===== src/rtl/hazard_ctrl.sv =====
// hazard_ctrl: 5-stage pipeline stall/flush/bubble control with data-memory wait FSM and timeout.
// Ports: clk_i/rst_i (sync active-high); idex_memread_i, idex_rd_i, ifid_rs1_i, ifid_rs2_i for
// load-use detection; branch_taken_i; dmem_req_i/dmem_ack_i memory handshake; outputs pc_write_o,
// ifid_write_o, ifid_flush_o, noop_o, hold_o, err_o, stall_cnt_o, flush_cnt_o.
// Optional macro HAZARD_PERF_EN enables saturating stall/flush counters; otherwise they read 0.
module hazard_ctrl #(
  parameter int MEM_TIMEOUT = 64,
  parameter int CNT_W = 32
) (
  input  logic             clk_i,
  input  logic             rst_i,
  input  logic             idex_memread_i,
  input  logic [4:0]       idex_rd_i,
  input  logic [4:0]       ifid_rs1_i,
  input  logic [4:0]       ifid_rs2_i,
  input  logic             branch_taken_i,
  input  logic             dmem_req_i,
  input  logic             dmem_ack_i,
  output logic             pc_write_o,
  output logic             ifid_write_o,
  output logic             ifid_flush_o,
  output logic             noop_o,
  output logic             hold_o,
  output logic             err_o,
  output logic [CNT_W-1:0] stall_cnt_o,
  output logic [CNT_W-1:0] flush_cnt_o
);
  typedef enum logic [1:0] {RUN, MEM_WAIT, ERROR} state_t;
  state_t state;
  logic [10:0] wait_cnt;
  logic load_use, mem_stall, holding, lu, br;
  assign load_use = idex_memread_i & (idex_rd_i != 5'd0) &
                    ((idex_rd_i == ifid_rs1_i) | (idex_rd_i == ifid_rs2_i));
  assign mem_stall = dmem_req_i & ~dmem_ack_i;
  // An acked MEM_WAIT cycle is not holding, so it decodes hazards exactly like RUN.
  assign holding = (state == RUN & mem_stall) | (state == MEM_WAIT & ~dmem_ack_i) | (state == ERROR);
  assign lu = ~holding & load_use;
  assign br = ~holding & ~load_use & branch_taken_i;
  assign pc_write_o   = ~rst_i & ~holding & ~lu;
  assign ifid_write_o = ~rst_i & ~holding & ~lu;
  assign ifid_flush_o = rst_i | br;
  assign noop_o       = rst_i | lu;
  assign hold_o       = ~rst_i & holding;
  assign err_o        = ~rst_i & (state == ERROR);
  always_ff @(posedge clk_i) begin
    if (rst_i) begin
      state    <= RUN;
      wait_cnt <= '0;
    end else if (state == RUN && mem_stall) begin
      state    <= MEM_WAIT;
      wait_cnt <= 11'd1;
    end else if (state == MEM_WAIT) begin
      if (dmem_ack_i) begin
        state    <= RUN;
        wait_cnt <= '0;
      end else begin
        wait_cnt <= wait_cnt + 11'd1;
        // Timeout once the count of non-acked hold cycles reaches MEM_TIMEOUT.
        if (wait_cnt + 11'd1 == 11'(MEM_TIMEOUT)) state <= ERROR;
      end
    end
  end
`ifdef HAZARD_PERF_EN
  logic [CNT_W-1:0] stall_cnt, flush_cnt;
  logic stall_inc, flush_inc;
  assign stall_inc = lu | (holding & state != ERROR);
  assign flush_inc = br;
  always_ff @(posedge clk_i) begin
    if (rst_i) begin
      stall_cnt <= '0;
      flush_cnt <= '0;
    end else begin
      if (stall_inc && !(&stall_cnt)) stall_cnt <= stall_cnt + CNT_W'(1);
      if (flush_inc && !(&flush_cnt)) flush_cnt <= flush_cnt + CNT_W'(1);
    end
  end
  assign stall_cnt_o = stall_cnt;
  assign flush_cnt_o = flush_cnt;
`else
  assign stall_cnt_o = '0;
  assign flush_cnt_o = '0;
`endif
endmodule


===== config.mk =====
export PLATFORM = ihp-sg13g2
export DESIGN_NAME = hazard_ctrl
export DESIGN_NICKNAME = d
export VERILOG_FILES = /design/src/rtl/hazard_ctrl.sv
export SDC_FILE = /design/constraint.sdc
export NUM_CORES = 1
export LEC_CHECK = 0
export ABC_AREA = 1
export ABC_CLOCK_PERIOD_IN_PS = 1030
export BUFFER_PORTS_ARGS = -buffer_cell sg13g2_buf_2
export CAP_MARGIN = 10
export CELL_PAD_IN_SITES_DETAIL_PLACEMENT = 0
export CELL_PAD_IN_SITES_GLOBAL_PLACEMENT = 1
export CORE_MARGIN = 20
export CORE_UTILIZATION = 29
export CTS_CLUSTER_SIZE = 5
export DETAILED_ROUTE_END_ITERATION = 6
export GPL_ROUTABILITY_DRIVEN = 0
export PLACE_DENSITY_LB_ADDON = 0.12
export SLEW_MARGIN = 0
export SYNTH_ARGS = -nofsm -noshare
export SYNTH_HDL_FRONTEND = slang
export SYNTH_SLANG_ARGS = --single-unit

===== constraint.sdc =====
create_clock -name clk_i -period 1.03 [get_ports clk_i]
set_input_delay 0 -clock clk_i [delete_from_list [all_inputs] [get_ports clk_i]]
set_output_delay 0 -clock clk_i [all_outputs]
set_load 0.01 [all_outputs]

===== ihp-sg13g2_excerpts/config.mk =====
# From ihp-sg13g2/config.mk (excerpt)
# A value set with ?= is a default, which the design's own settings replace.
export DONT_USE_CELLS += \
sg13g2_lgcp_1 \
sg13g2_sighold \
sg13g2_slgcp_1 \
sg13g2_dfrbp_2
export IO_PLACER_V ?= Metal2
export IO_PLACER_H ?= Metal3
export CORE_MARGIN ?= 17.5
export PLACE_DENSITY ?= 0.65
export MIN_ROUTING_LAYER    ?= Metal2
export MAX_ROUTING_LAYER    ?= Metal5

===== ihp-sg13g2_excerpts/tech.lef =====
# From ihp-sg13g2/lef/sg13g2_tech.lef (excerpt)
LAYER Metal1
  TYPE ROUTING ;
  DIRECTION HORIZONTAL ;
  PITCH 0.42 ;
  WIDTH 0.16 ;
END Metal1
LAYER Metal2
  TYPE ROUTING ;
  DIRECTION VERTICAL ;
  PITCH 0.48 ;
  WIDTH 0.20 ;
END Metal2
LAYER Metal3
  TYPE ROUTING ;
  DIRECTION HORIZONTAL ;
  PITCH 0.42 ;
  WIDTH 0.20 ;
END Metal3
LAYER Metal4
  TYPE ROUTING ;
  DIRECTION VERTICAL ;
  PITCH 0.48 ;
  WIDTH 0.20 ;
END Metal4
LAYER Metal5
  TYPE ROUTING ;
  DIRECTION HORIZONTAL ;
  PITCH 0.42 ;
  WIDTH 0.20 ;
END Metal5
# From ihp-sg13g2/lef/sg13g2_stdcell.lef (excerpt)
SITE CoreSite
  CLASS CORE ;
  SIZE 0.48 BY 3.78 ;
END CoreSite

===== ihp-sg13g2_excerpts/setRC.tcl =====
# From ihp-sg13g2/setRC.tcl (excerpt)
# kohm/um and pF/um, for estimates until the routed wires are extracted.
set_layer_rc -layer Metal2 -resistance 2.53519E-03 -capacitance 1.69121E-04
set_layer_rc -layer Metal3 -resistance 1.54329E-03 -capacitance 1.82832E-04
set_layer_rc -layer Metal4 -resistance 6.31424E-04 -capacitance 1.66454E-04
set_layer_rc -layer Metal5 -resistance 6.84051E-04 -capacitance 8.57431E-05
set_wire_rc -signal -resistance 2.07259E-03 -capacitance 1.73072E-04
set_wire_rc -clock -resistance 2.48603E-03 -capacitance 1.44812E-04

===== ihp-sg13g2_excerpts/cells.lib =====
/* An excerpt, not the whole library; the values are those that the flow read. Cells: for some kinds
   of gate, the type with the most instances after synthesis (run 1). Some cells of the worst setup
   path after synthesis (run 1) are included. Delay tables are given for some arcs of that path.
   Other cells, attributes and tables are omitted. */
/* ihp-sg13g2/lib/sg13g2_stdcell_typ_1p20V_25C.lib */
library (sg13g2_stdcell_typ_1p20V_25C) {
  delay_model : table_lookup;
  capacitive_load_unit (1,pf);
  leakage_power_unit : "1pW";
  time_unit : "1ns";
  voltage_unit : "1V";
  nom_temperature : 25;
  nom_voltage : 1.2;
  operating_conditions (sg13g2_stdcell_typ_1p20V_25C) {
    process : 1;
    temperature : 25;
    voltage : 1.2;
  }
  lu_table_template (TIMING_DELAY_7x7ds1) {
    variable_1 : input_net_transition;
    variable_2 : total_output_net_capacitance;
  }
  cell (sg13g2_a21oi_2) {
    area : 14.5152;
    pin (Y) {
      direction : "output";
      function : "!((A1*A2)+B1)";
      max_capacitance : 0.6;
      timing () {
        related_pin : "A1";
        timing_sense : negative_unate;
        timing_type : combinational;
        cell_rise (TIMING_DELAY_7x7ds1) {
          index_1 ("0.0186, 0.0966, 0.174, 0.3294, 0.6408, 1.263, 2.5074");
          index_2 ("0.001, 0.0468, 0.078, 0.1296, 0.216, 0.36, 0.6");
          values ( \
            "0.0426892, 0.17852, 0.269002, 0.418546, 0.668609, 1.08553, 1.78121", \
            "0.0672979, 0.210893, 0.301835, 0.45173, 0.702437, 1.11971, 1.81559", \
            "0.0802396, 0.238021, 0.330107, 0.480263, 0.7311, 1.14825, 1.84389", \
            "0.0951889, 0.285704, 0.384, 0.537452, 0.789222, 1.20678, 1.90207", \
            "0.110399, 0.361723, 0.476112, 0.64425, 0.905577, 1.32634, 2.02224", \
            "0.124845, 0.46811, 0.612654, 0.813549, 1.10723, 1.55231, 2.25791", \
            "0.1438, 0.608124, 0.804323, 1.06648, 1.4228, 1.93615, 2.69882" \
          );
        }
      }
    }
    pin (A1) {
      direction : "input";
      capacitance : 0.00581304;
    }
    pin (A2) {
      direction : "input";
      capacitance : 0.00608028;
    }
    pin (B1) {
      direction : "input";
      capacitance : 0.00564011;
    }
  }
  cell (sg13g2_buf_1) {
    area : 7.2576;
    cell_leakage_power : 110.317;
    pin (X) {
      direction : "output";
      function : "A";
      max_capacitance : 0.3;
    }
    pin (A) {
      direction : "input";
      capacitance : 0.00226339;
    }
  }
  cell (sg13g2_dfrbpq_1) {
    area : 48.9888;
    cell_leakage_power : 510.516;
    pin (Q) {
      direction : "output";
      function : "IQ";
      max_capacitance : 0.3;
      timing () {
        related_pin : "CLK";
        timing_sense : non_unate;
        timing_type : rising_edge;
        cell_rise (TIMING_DELAY_7x7ds1) {
          index_1 ("0.0186, 0.0966, 0.174, 0.3294, 0.6408, 1.263, 2.5074");
          index_2 ("0.001, 0.0234, 0.039, 0.0648, 0.108, 0.18, 0.3");
          values ( \
            "0.156312, 0.221556, 0.264872, 0.336742, 0.456284, 0.655461, 0.98727", \
            "0.193883, 0.259702, 0.303134, 0.374646, 0.494267, 0.693571, 1.02603", \
            "0.219552, 0.28525, 0.328671, 0.400172, 0.519756, 0.718981, 1.05283", \
            "0.258003, 0.323679, 0.367198, 0.438686, 0.558207, 0.75734, 1.0894", \
            "0.313349, 0.378983, 0.422406, 0.494019, 0.613563, 0.812697, 1.14462", \
            "0.389671, 0.455303, 0.498808, 0.570266, 0.689911, 0.889149, 1.22102", \
            "0.492522, 0.55849, 0.601935, 0.673454, 0.793027, 0.992345, 1.32417" \
          );
        }
      }
    }
    pin (CLK) {
      direction : "input";
      capacitance : 0.00276968;
    }
    pin (D) {
      direction : "input";
      capacitance : 0.00141962;
    }
    pin (RESET_B) {
      direction : "input";
      capacitance : 0.00508666;
    }
    ff (IQ,IQN) {
      clear : "RESET_B'";
      clocked_on : "CLK";
      next_state : "D";
    }
  }
  cell (sg13g2_inv_1) {
    area : 5.4432;
    cell_leakage_power : 63.0032;
    pin (Y) {
      direction : "output";
      function : "!(A)";
      max_capacitance : 0.3;
    }
    pin (A) {
      direction : "input";
      capacitance : 0.00286745;
    }
  }
  cell (sg13g2_nand2b_2) {
    area : 14.5152;
    pin (Y) {
      direction : "output";
      function : "!(!A_N*B)";
      max_capacitance : 0.6;
      timing () {
        related_pin : "B";
        timing_sense : negative_unate;
        timing_type : combinational;
        cell_rise (TIMING_DELAY_7x7ds1) {
          index_1 ("0.0186, 0.0966, 0.174, 0.3294, 0.6408, 1.263, 2.5074");
          index_2 ("0.001, 0.0468, 0.078, 0.1296, 0.216, 0.36, 0.6");
          values ( \
            "0.0202435, 0.0865096, 0.129812, 0.201265, 0.320846, 0.520404, 0.852267", \
            "0.0386663, 0.129232, 0.174052, 0.245891, 0.36561, 0.564777, 0.897035", \
            "0.0476274, 0.162803, 0.213004, 0.287592, 0.407751, 0.60722, 0.939566", \
            "0.0583071, 0.215122, 0.278341, 0.36516, 0.493253, 0.695358, 1.02753", \
            "0.0696699, 0.29076, 0.37596, 0.489502, 0.644076, 0.865425, 1.2064", \
            "0.0788589, 0.387043, 0.50979, 0.664964, 0.869806, 1.14435, 1.532", \
            "0.0788599, 0.503476, 0.67855, 0.903463, 1.19085, 1.56368, 2.05773" \
          );
        }
      }
    }
    pin (A_N) {
      direction : "input";
      capacitance : 0.00219968;
    }
    pin (B) {
      direction : "input";
      capacitance : 0.00561566;
    }
  }
  cell (sg13g2_nor2_1) {
    area : 7.2576;
    cell_leakage_power : 82.9235;
    pin (Y) {
      direction : "output";
      function : "!(A+B)";
      max_capacitance : 0.3;
    }
    pin (A) {
      direction : "input";
      capacitance : 0.00304068;
    }
    pin (B) {
      direction : "input";
      capacitance : 0.00291906;
    }
  }
}

* Cells and area after synthesis (run 1), for the excerpt's cell types
Instances and area:
- buf_1 | number 65, area of all instances 471.7 sq um
- dfrbpq_1 | number 13, area of all instances 636.9 sq um
- nor2_1 | number 13, area of all instances 94.3 sq um
- inv_1 | number 12, area of all instances 65.3 sq um
- a21oi_2 | number 1, area of all instances 14.5 sq um
- nand2b_2 | number 1, area of all instances 14.5 sq um
- other types (19) | number 74, area of all instances 725.7 sq um
- total | number 179, area of all instances 2023.0 sq um

* Cell delays on the worst setup path before layout (run 1)
Ideal clock, no wire load.
Launch: kind register to register, clock arrival at the launching flip-flop 0.0000 ns
Arcs:
- dfrbpq_1 | arc CLK to Q, edges rise to rise, input transition 0.0000 ns, load 0.0126 pF, arc delay 0.1810 ns
- nand3_1 | arc A to Y, edges rise to fall, input transition 0.0616 ns, load 0.0113 pF, arc delay 0.1236 ns
- nor2_2 | arc A to Y, edges fall to rise, input transition 0.1203 ns, load 0.0088 pF, arc delay 0.0933 ns
- nand3_1 | arc A to Y, edges rise to fall, input transition 0.0636 ns, load 0.0084 pF, arc delay 0.1056 ns
- nand2b_2 | arc B to Y, edges fall to rise, input transition 0.0982 ns, load 0.0029 pF, arc delay 0.0427 ns
- nand3_1 | arc A to Y, edges rise to fall, input transition 0.0324 ns, load 0.0085 pF, arc delay 0.0949 ns
- nand2_2 | arc B to Y, edges fall to rise, input transition 0.0952 ns, load 0.0087 pF, arc delay 0.0625 ns
- nand2_2 | arc A to Y, edges rise to fall, input transition 0.0453 ns, load 0.0059 pF, arc delay 0.0464 ns
- a21oi_2 | arc A1 to Y, edges fall to rise, input transition 0.0364 ns, load 0.0014 pF, arc delay 0.0495 ns
At the end point: arrival time 0.7994 ns, data required time 0.9070 ns, setup slack 0.1077 ns

==> results.toml, run 1 <==
[status]
outcome = "finished, final reports clean"

[timing]
report.final.hold_viol_count = 0
final.setup_skew_ps = 1.599
finalSetupViolCount = 0
slew_headroom_pct = 93.78
final_max_slew_viol_count = 0
worst_pin_slew_ps = 155.9
finalCriticalPeriod_ps = 1005
fanout_violations = 0
fin_crit_sh_pct = 97.61
rsz0062_at_grt = "true"
clock.fmax_mhz = 994.6
hold_slack_ps = 103.6
finalSetupTns_ps = 0

[global_routing]
grt_start_max_net_pins = 8
grt_pass1_vias = 985
grt_pass1_wl_mm = 6.631
grt.overflow.total = 0
grt_antenna_before_repair = 0
grt.total_usage_pct = 4.051

[finish]
most_frequent_standard_cell_in_the_layout_excluding_fill_and_tap_cells = "sg13g2_tielo"
fin_cells = 236
antenna_cells = 0
final_core_util_pct = 38.65
fill_cells = 456
mostFrequentLayoutCells = "64 x sg13g2_tielo, 28 x sg13g2_buf_2, 13 x sg13g2_inv_1, 13 x sg13g2_buf_1, 13 x sg13g2_tiehi"
final_layout_size_suffix_gt1_share_pct = 21.19
synth_to_layout_area_growth_pct = 25.92
area_of_all_sequential_standard_cells_um2 = 640.5
multiInputGateArea_um2 = 840.1
nets = 258

[synth]
yosys.cell_types.count = 25
post_synth_main_area_contributors = "sg13g2_dfrbpq_1 31%, sg13g2_buf_1 23%, sg13g2_nor2_1 4.7%, sg13g2_a21oi_1 3.6%, sg13g2_nand2_1 3.6%"
synth_area_leader_cell = "sg13g2_dfrbpq_1"
syn-mean-instance-area_um2 = 11.30
synth-seq-cells = 13
syn-instance-count = 179
synth_warnings = 1
syn_area_um2 = 2023
synthDominantCellAreaShare_pct = 31.48
synth.yosys.seq_area_share_pct = 31.48

[pwr]
p_seq_share_pct = 62.2
comb_power_share_pct = 18.4
vdd_drop_max_uv = 1953
p_per_area_nw_per_um2 = 445.3
p_leak_nw = 255.4
power_switching_share_pct = 21.86
power_frac_clock_pct = 19.3
power.total_mw = 1.134
p_int_uw = 886.2
power.switching_uw = 248.0

[critical_path]
worst_setup_path_start_kind = "register"
max_stage_delay_on_crit_path_ps = 220
critical_path_peak_fanout = 4
crit_chain = "nand3_1 -> nor2_2 -> nand3_1 -> nand2b_2 -> nand3_1 -> nand2_2 -> nand2_2 -> a21oi_2"
arrival_ps = 1060
critPathTopFamily = "simple AND/OR/NAND/NOR gates"
worst-path-buf-inv = 0
worst_setup_ep_type = "register"
critPathKind = "register to register"
cell_repeated_most_along_the_worst_path = "sg13g2_nand3_1"
worst_path_max_delay_cell = "sg13g2_dfrbpq_1"
worst-endpoint-required_ps = 1090

[die]
starting_density_of_the_core_pct = 30.69
die_span_in_x_um = 123.5
num_io_pins = 91
well_tap_count = 0
core_area_um2 = 6592
rows = 21
fp.dieArea_um2 = 15260
die_height_um = 123.5

[clocking]
ctsLongestPathBuffers = 2
cts-root-buf = "sg13g2_buf_4"
tritoncts = "done"
numClockSinks = 13
htree_levels = 1
clkTransAtPathRegs_ps = 50
worst_skew_pair.late_latency_ps = 170
cts_made_buffers = 3

[flow_run]
drv.max_cap_violation_count = 0

[detailed_routing]
route.detailed.drc = 0
route.vias.total = 900
ant_nets = 0
first_pass_iters = 3
drt_wl_total_mm = 4.597
dr.first_iter.drc_count = 38
drt-wirelength-per-cell_um = 19.48
vias_per_cell = 3.814

[place]
dp_hpwl_mm = 4.108
buffer_ports.inserted = 26
total_instance_count_after_detailed_placement = 226

[hold_path]
worst_hold_path_type = "input port to register"
## power by group through the flow
stage	Clock [mW]	Combinational, mW	Sequential [mW]
2_1_floorplan	0	0.171	0.714
3_3_place_gp	0	0.193	0.715
3_5_place_dp	0	0.194	0.715
4_1_cts	0.223	0.197	0.705
5_1_grt	0.241	0.241	0.707
6_report	0.219	0.209	0.706
## logic make-up (layout without fill, tap and decap cells)
logic type | Yosys count | in the layout | share of synthesized area [%]
buf+inv | 79 | 61 | 27.27
simple gates | 60 | 60 | 26.28
compound gates | 15 | 15 | 7.083
flops | 13 | 13 | 31.48
xor+xnor | 10 | 10 | 7.175
other cells | 2 | 77 | 0.7175
## cells in the mapped netlist
master,n
sg13g2_buf_1,65
sg13g2_dfrbpq_1,13
sg13g2_nor2_1,13
sg13g2_inv_1,12
sg13g2_nand2_1,10
sg13g2_a21oi_1,8
sg13g2_nand3_1,8
sg13g2_nor3_1,8
sg13g2_nand2_2,5
sg13g2_o21ai_1,5
sg13g2_xnor2_1,5
sg13g2_xor2_1,5
sg13g2_nand2b_1,4
sg13g2_nor2_2,3
sg13g2_nor2b_1,3
sg13g2_inv_2,2
sg13g2_nand4_1,2
sg13g2_a21oi_2,1
sg13g2_a22oi_1,1
sg13g2_and2_1,1
sg13g2_and3_1,1
sg13g2_nand2b_2,1
sg13g2_nor4_1,1
sg13g2_tiehi,1
sg13g2_tielo,1
## layout make-up
class                   count  share of cell area (%)
multi-input cells          85                   32.98
flip-flops and latches     13                   25.14
tie cells                  77                   21.94
repair buffers             43                   14.89
inverters                  14                   3.134
clock buffers               3                   1.709
clock inverters             1                  0.2137
## tightest hold or removal path: cells and delay by family
kind	cells	cell delay [ps]
AOI/OAI and AO/OA	2	140
buffers and inverters	1	70
and+or+nand+nor	1	40
## sequential cells by signal, indices dropped and copies added (netlist names)
| name | flops |
|---|---|
| state | 2 |
| wait_cnt | 11 |
## final timing paths
path	start	endpoint	slack, ps	depth (start not counted)
setup / recovery	wait_cnt[6]$_SDFFE_PP0P_	state[0]$_SDFFE_PP0P_	20	8
hold / removal	dmem_ack_i	wait_cnt[0]$_SDFFE_PP0P_	100	4
setup reg to reg	wait_cnt[6]$_SDFFE_PP0P_	state[0]$_SDFFE_PP0P_	20	8
hold reg to reg	wait_cnt[4]$_SDFFE_PP0P_	wait_cnt[4]$_SDFFE_PP0P_	310	2
## stage by stage
step | instance area, µm² | setup WS [ps]
final | 2547 | 24.60
after global routing | 2547 | -70.71
after CTS | 2486 | 2.312
after detailed placement | 2420 | 18.76
after global placement | 2420 | 42.76
after floorplan | 2567 | 107.7
## layer usage
metal / vias to the layer above / wire length [µm] / GRT usage [%]
Metal2: 348 / 2703 / 10.28
Metal5: - / 0 / 0
Metal1: 547 / - / -
Metal4: 0 / 5 / 0
Metal3: 5 / 1887 / 6.391
## what timing repair did
item | CTS | global route
setup buffers | 0 | 5
resized for setup | 0 | 7
endpoints found under the hold margin | 2 | 0
hold buffers | 1 | 0
endpoints found under the setup margin | 0 | 8
Power figures use the tool's default switching activity.
==> run 2: changes to the inputs <==
--- a/config.mk
+++ b/config.mk
@@ -9,7 +9,7 @@
 export ABC_CLOCK_PERIOD_IN_PS = 1030
 export BUFFER_PORTS_ARGS = -buffer_cell sg13g2_buf_2
 export CAP_MARGIN = 10
-export CELL_PAD_IN_SITES_DETAIL_PLACEMENT = 0
+export CELL_PAD_IN_SITES_DETAIL_PLACEMENT = 1
 export CELL_PAD_IN_SITES_GLOBAL_PLACEMENT = 1
 export CORE_MARGIN = 20
 export CORE_UTILIZATION = 29
==> results.toml, run 2 (synthesis gave the netlist of run 1 again) <==
[status]
outcome = "finished, final reports clean"

[timing]
clock.fmax_mhz = 1001
fanout_violations = 0
fin_crit_sh_pct = 97.02
final.setup_skew_ps = 0.7026
finalCriticalPeriod_ps = 999.3
report.final.hold_viol_count = 0
slew_headroom_pct = 93.08
worst_pin_slew_ps = 173.6
finalSetupViolCount = 0
rsz0062_at_grt = "true"
final_max_slew_viol_count = 0

[pwr]
power.total_mw = 1.136
p_leak_nw = 231.1
p_per_area_nw_per_um2 = 442.7
vdd_drop_max_uv = 2434

[global_routing]
grt_pass1_vias = 1063
grt_pass1_wl_mm = 7.430
grt.overflow.total = 0
grt_antenna_before_repair = 0
grt_start_max_net_pins = 8
grt.total_usage_pct = 4.500

[critical_path]
worst_setup_path_start_kind = "register"
worst_setup_ep_type = "register"
critPathKind = "register to register"
worst-endpoint-required_ps = 1090
critical_path_peak_fanout = 3
arrival_ps = 1060

[clocking]
tritoncts = "done"
worst_skew_pair.late_latency_ps = 170
clkTransAtPathRegs_ps = 50
numClockSinks = 13
cts-root-buf = "sg13g2_buf_4"
ctsLongestPathBuffers = 2
cts_made_buffers = 3
htree_levels = 1

[die]
die_height_um = 123.5
well_tap_count = 0
die_span_in_x_um = 123.5
rows = 21
core_area_um2 = 6592
starting_density_of_the_core_pct = 30.69
num_io_pins = 91
fp.dieArea_um2 = 15260

[finish]
synth_to_layout_area_growth_pct = 26.82
antenna_cells = 0
top_regs = "wait_cnt (11), state (2)"
max_flop_register = "wait_cnt"
most_frequent_standard_cell_in_the_layout_excluding_fill_and_tap_cells = "sg13g2_tielo"
fill_cells = 535
final_core_util_pct = 38.92
fin_cells = 239
largest_reg_flops = 11
final_layout_size_suffix_gt1_share_pct = 20.92
mostFrequentLayoutCells = "64 x sg13g2_tielo, 27 x sg13g2_buf_2, 17 x sg13g2_buf_1, 13 x sg13g2_inv_1, 13 x sg13g2_tiehi"
nets = 261
final_cell_area_um2 = 2566

[flow_run]
drv.max_cap_violation_count = 0

[place]
dp_hpwl_mm = 4.527
total_instance_count_after_detailed_placement = 226
postPlaceCellArea_um2 = 2420
buffer_ports.inserted = 26

[detailed_routing]
wl_metal4_um = 35
first_pass_iters = 4
drt-wirelength-per-cell_um = 21.20
dr.first_iter.drc_count = 27
drt-metal2-wl_mm = 2.981
ant_nets = 0
route.vias.total = 980
drt_wl_total_mm = 5.066
detail_route_metal3_wl_mm = 2.049
vias_per_cell = 4.100
route.detailed.drc = 0

[hold_path]
worst_hold_path_type = "input port to register"
run 2: cell count changes in the layout (fill, tap and decap cells not counted):
cell	before	now
sg13g2_a21oi_1	7	8
sg13g2_a21oi_2	2	1
sg13g2_buf_1	13	17
sg13g2_buf_2	28	27
sg13g2_nand2_1	9	8
sg13g2_nand2_2	6	7
sg13g2_nor2_1	12	11
sg13g2_nor2_2	4	5
sg13g2_nor2b_1	3	2
sg13g2_nor2b_2	0	1
sg13g2_nor3_1	7	8
sg13g2_nor3_2	1	0
run 2: metal layers:
layer	share of wire [%]	GRT usage, %	vias to the layer above
Metal2	59	11.66	425
Metal3	40	6.920	2
Metal4	0.69	0	0
Metal1	-	-	553
Metal5	0	0	-
run 2: repair_timing:
action,4_1_cts,5_1_grt
hold buffers,1,0
endpoints found under the setup margin,0,8
gates resized for setup,0,7
endpoints found under the hold margin,2,0
setup buffers,0,8
run 2: where the power goes:
part           internal (mW)  total [mW]  switching, mW
sequential             0.699       0.706        0.00711
combinational         0.0777       0.214          0.136
clock                  0.110       0.216          0.105
total                  0.887        1.14          0.249
run 2: worst paths after layout:
check,from,to,slack (ps),depth (start not counted)
max,wait_cnt[2]$_SDFFE_PP0P_,state[0]$_SDFFE_PP0P_,30,9
min,dmem_ack_i,wait_cnt[0]$_SDFFE_PP0P_,110,4
max reg2reg,wait_cnt[2]$_SDFFE_PP0P_,state[0]$_SDFFE_PP0P_,30,9
min reg2reg,wait_cnt[1]$_SDFFE_PP0P_,wait_cnt[1]$_SDFFE_PP0P_,310,2
run 2: area by class of cell:
class	instances	area (µm²)	share of cell area (%)
Sequential cell	13	640.5	24.96
Clock buffer	3	43.55	1.697
Clock inverter	1	5.443	0.2122
Multi-Input combinational cell	85	838.3	32.67
Timing Repair Buffer	46	399.2	15.56
Tie cell	77	558.8	21.78
Inverter	14	79.83	3.112
run 2: worst max-delay path, cell delays in order (launching register included):
cell	delay, ps
sg13g2_dfrbpq_1	190
sg13g2_nand3_1	140
sg13g2_nor2_2	100
sg13g2_nand2_1	70
sg13g2_nand2b_1	50
sg13g2_nor2b_1	140
sg13g2_nor2b_2	50
sg13g2_nand2_2	50
sg13g2_nand2_2	50
sg13g2_a21oi_2	50
run 2: stage by stage:
step                      setup TNS [ps]  hold WS (ps)  worst slack, ps
final                                  0         107.3            30.74
after global placement                 0         157.5            42.76
after global routing              -162.9         154.1           -53.13
after floorplan                        0         38.75            107.7
after CTS                              0         110.9            1.447
after detailed placement               0         165.2            16.82
==> run 3: changes to the inputs <==
--- a/config.mk
+++ b/config.mk
@@ -6,13 +6,13 @@
 export NUM_CORES = 1
 export LEC_CHECK = 0
 export ABC_AREA = 1
-export ABC_CLOCK_PERIOD_IN_PS = 1030
+export ABC_CLOCK_PERIOD_IN_PS = 800
 export BUFFER_PORTS_ARGS = -buffer_cell sg13g2_buf_2
 export CAP_MARGIN = 10
 export CELL_PAD_IN_SITES_DETAIL_PLACEMENT = 1
 export CELL_PAD_IN_SITES_GLOBAL_PLACEMENT = 1
 export CORE_MARGIN = 20
-export CORE_UTILIZATION = 29
+export CORE_UTILIZATION = 26
 export CTS_CLUSTER_SIZE = 5
 export DETAILED_ROUTE_END_ITERATION = 6
 export GPL_ROUTABILITY_DRIVEN = 0
==> constraint.sdc (replaced) <==
create_clock -name clk_i -period 0.8 [get_ports clk_i]
set_input_delay 0 -clock clk_i [delete_from_list [all_inputs] [get_ports clk_i]]
set_output_delay 0 -clock clk_i [all_outputs]
set_load 0.01 [all_outputs]
==> results.toml, run 3 (synthesis gave the netlist of run 1 again) <==
[flow_run]
drv.max_cap_violation_count = 0

[global_routing]
grt_antenna_before_repair = 0
grt.overflow.total = 0
grt_pass1_vias = 1187
grt.total_usage_pct = 4.503
grt_pass1_wl_mm = 7.970
grt_start_max_net_pins = 8

[critical_path]
critPathKind = "register to register"
reg2reg_from = "wait_cnt[2]$_SDFFE_PP0P_"
cell_repeated_most_along_the_worst_path = "sg13g2_nand3_1"
crit_path_start = "wait_cnt[2]$_SDFFE_PP0P_"
crit_chain = "nand3_1 -> nor2_2 -> nand3_1 -> nand2b_2 -> nand3_1 -> buf_1 -> a21oi_2"
worst_path_max_delay_cell = "sg13g2_dfrbpq_1"
worst_setup_ep_type = "register"
arrival_ps = 1030
critical_path_peak_fanout = 3
worst_setup_path_start_kind = "register"
worst-path-buf-inv = 1
critPathTopFamily = "simple AND/OR/NAND/NOR gates"
worst-r2r-setup-slack_ps = -170
max_stage_delay_on_crit_path_ps = 190
worst-endpoint-required_ps = 850

[finish]
nets = 286
antenna_cells = 0
most_frequent_standard_cell_in_the_layout_excluding_fill_and_tap_cells = "sg13g2_tielo"
final_core_util_pct = 39.49
mostFrequentLayoutCells = "64 x sg13g2_tielo, 37 x sg13g2_buf_1, 32 x sg13g2_buf_2, 13 x sg13g2_tiehi, 11 x sg13g2_nand2_2"
fill_cells = 597
max_flop_register = "wait_cnt"
fin_cells = 264
final_layout_size_suffix_gt1_share_pct = 31.44
top_regs = "wait_cnt (11), state (2)"
largest_reg_flops = 11
synth_to_layout_area_growth_pct = 42.60

[die]
die_height_um = 128.2
well_tap_count = 0
fp.dieArea_um2 = 16440
starting_density_of_the_core_pct = 27.69
num_io_pins = 91
rows = 22
core_area_um2 = 7305
die_span_in_x_um = 128.2

[timing]
final_max_slew_viol_count = 0
rsz0062_at_grt = "true"
fin_crit_sh_pct = 121.6
final.setup_skew_ps = 1.271
finalSetupTns_ps = -1993
worst_pin_slew_ps = 142.0
finalSetupViolCount = 17
report.final.hold_viol_count = 0
finalCriticalPeriod_ps = 972.6
fanout_violations = 0
fin_ws_ps = -172.6
slew_headroom_pct = 94.34
clock.fmax_mhz = 1028

[clocking]
htree_levels = 1
ctsLongestPathBuffers = 2
cts-root-buf = "sg13g2_buf_4"
tritoncts = "done"
cts_made_buffers = 3
numClockSinks = 13
clkTransAtPathRegs_ps = 50
worst_skew_pair.late_latency_ps = 170

[detailed_routing]
route.vias.total = 1013
dr.first_iter.drc_count = 27
wl_metal4_um = 0
first_pass_iters = 4
drt-metal2-wl_mm = 3.355
drt-wirelength-per-cell_um = 20.81
vias_per_cell = 3.837
route.detailed.drc = 0
drt_wl_total_mm = 5.495
detail_route_metal3_wl_mm = 2.139
ant_nets = 0

[place]
buffer_ports.inserted = 26
total_instance_count_after_detailed_placement = 249
dp_hpwl_mm = 4.800

[hold_path]
worst_hold_path_type = "input port to register"
min-delay-start = "dmem_ack_i"

[status]
outcome = "finished, violations left"
failed_checks = "setup timing"

[pwr]
p_per_area_nw_per_um2 = 519.4
p_leak_nw = 256.9
vdd_drop_max_uv = 3880
## run 3: tightest hold or removal path, stage by stage
cell and delay, ps:
sg13g2_buf_2 70, sg13g2_nor2_1 40, sg13g2_o21ai_1 100, sg13g2_a21oi_2 50
## run 3: final timing paths
| check | end | depth (start not counted) |
|---|---|---|
| worst max-delay path | wait_cnt[10]$_SDFFE_PP0P_ | 7 |
| worst min-delay path | wait_cnt[0]$_SDFFE_PP0P_ | 4 |
| worst max register to register | wait_cnt[10]$_SDFFE_PP0P_ | 7 |
| worst min register to register | wait_cnt[10]$_SDFFE_PP0P_ | 2 |
## run 3: per-layer routing
| metal | vias to the layer above | share of wire, % | GRT usage [%] |
|---|---|---|---|
| Metal3 | 0 | 39 | 6.881 |
| Metal4 | 0 | 0 | 0 |
| Metal2 | 411 | 61 | 11.73 |
| Metal5 | - | 0 | 0 |
| Metal1 | 602 | - | - |
## run 3: what timing repair did
item,in CTS,in global routing
endpoints found under the setup margin,18,18
hold buffers,1,0
setup buffers,8,6
endpoints found under the hold margin,2,0
pin swaps,14,14
gates resized for setup,25,12
## run 3: final cells by class
cell class              instances  area [µm²]  share of cell area [%]
clock buffers                   3       43.55                   1.509
clock inverters                 1       5.443                  0.1887
inverters                      14       94.35                   3.270
multi-input cells              85       939.9                   32.58
flip-flops and latches         13       644.1                   22.33
tie cells                      77       558.8                   19.37
repair buffers                 71       598.8                   20.75
## run 3: stage by stage
| stage | power, mW | hold slack, ps | cell area [µm²] | setup slack (ps) |
|---|---|---|---|---|
| 4_1_cts | 1.490 | 128.0 | 2798 | -191.4 |
| 6_report | 1.498 | 126.0 | 2885 | -172.6 |
| 3_3_place_gp | 1.181 | 156.1 | 2598 | -154.4 |
| 5_1_grt | 1.578 | 136.1 | 2885 | -264.8 |
| 2_1_floorplan | 1.144 | 38.75 | 2586 | -105.8 |
| 3_5_place_dp | 1.187 | 161.1 | 2598 | -181.6 |
## run 3: power breakdown
group	switching (mW)	internal (mW)
sequential	0.0100	0.902
clock	0.140	0.142
combinational	0.190	0.114
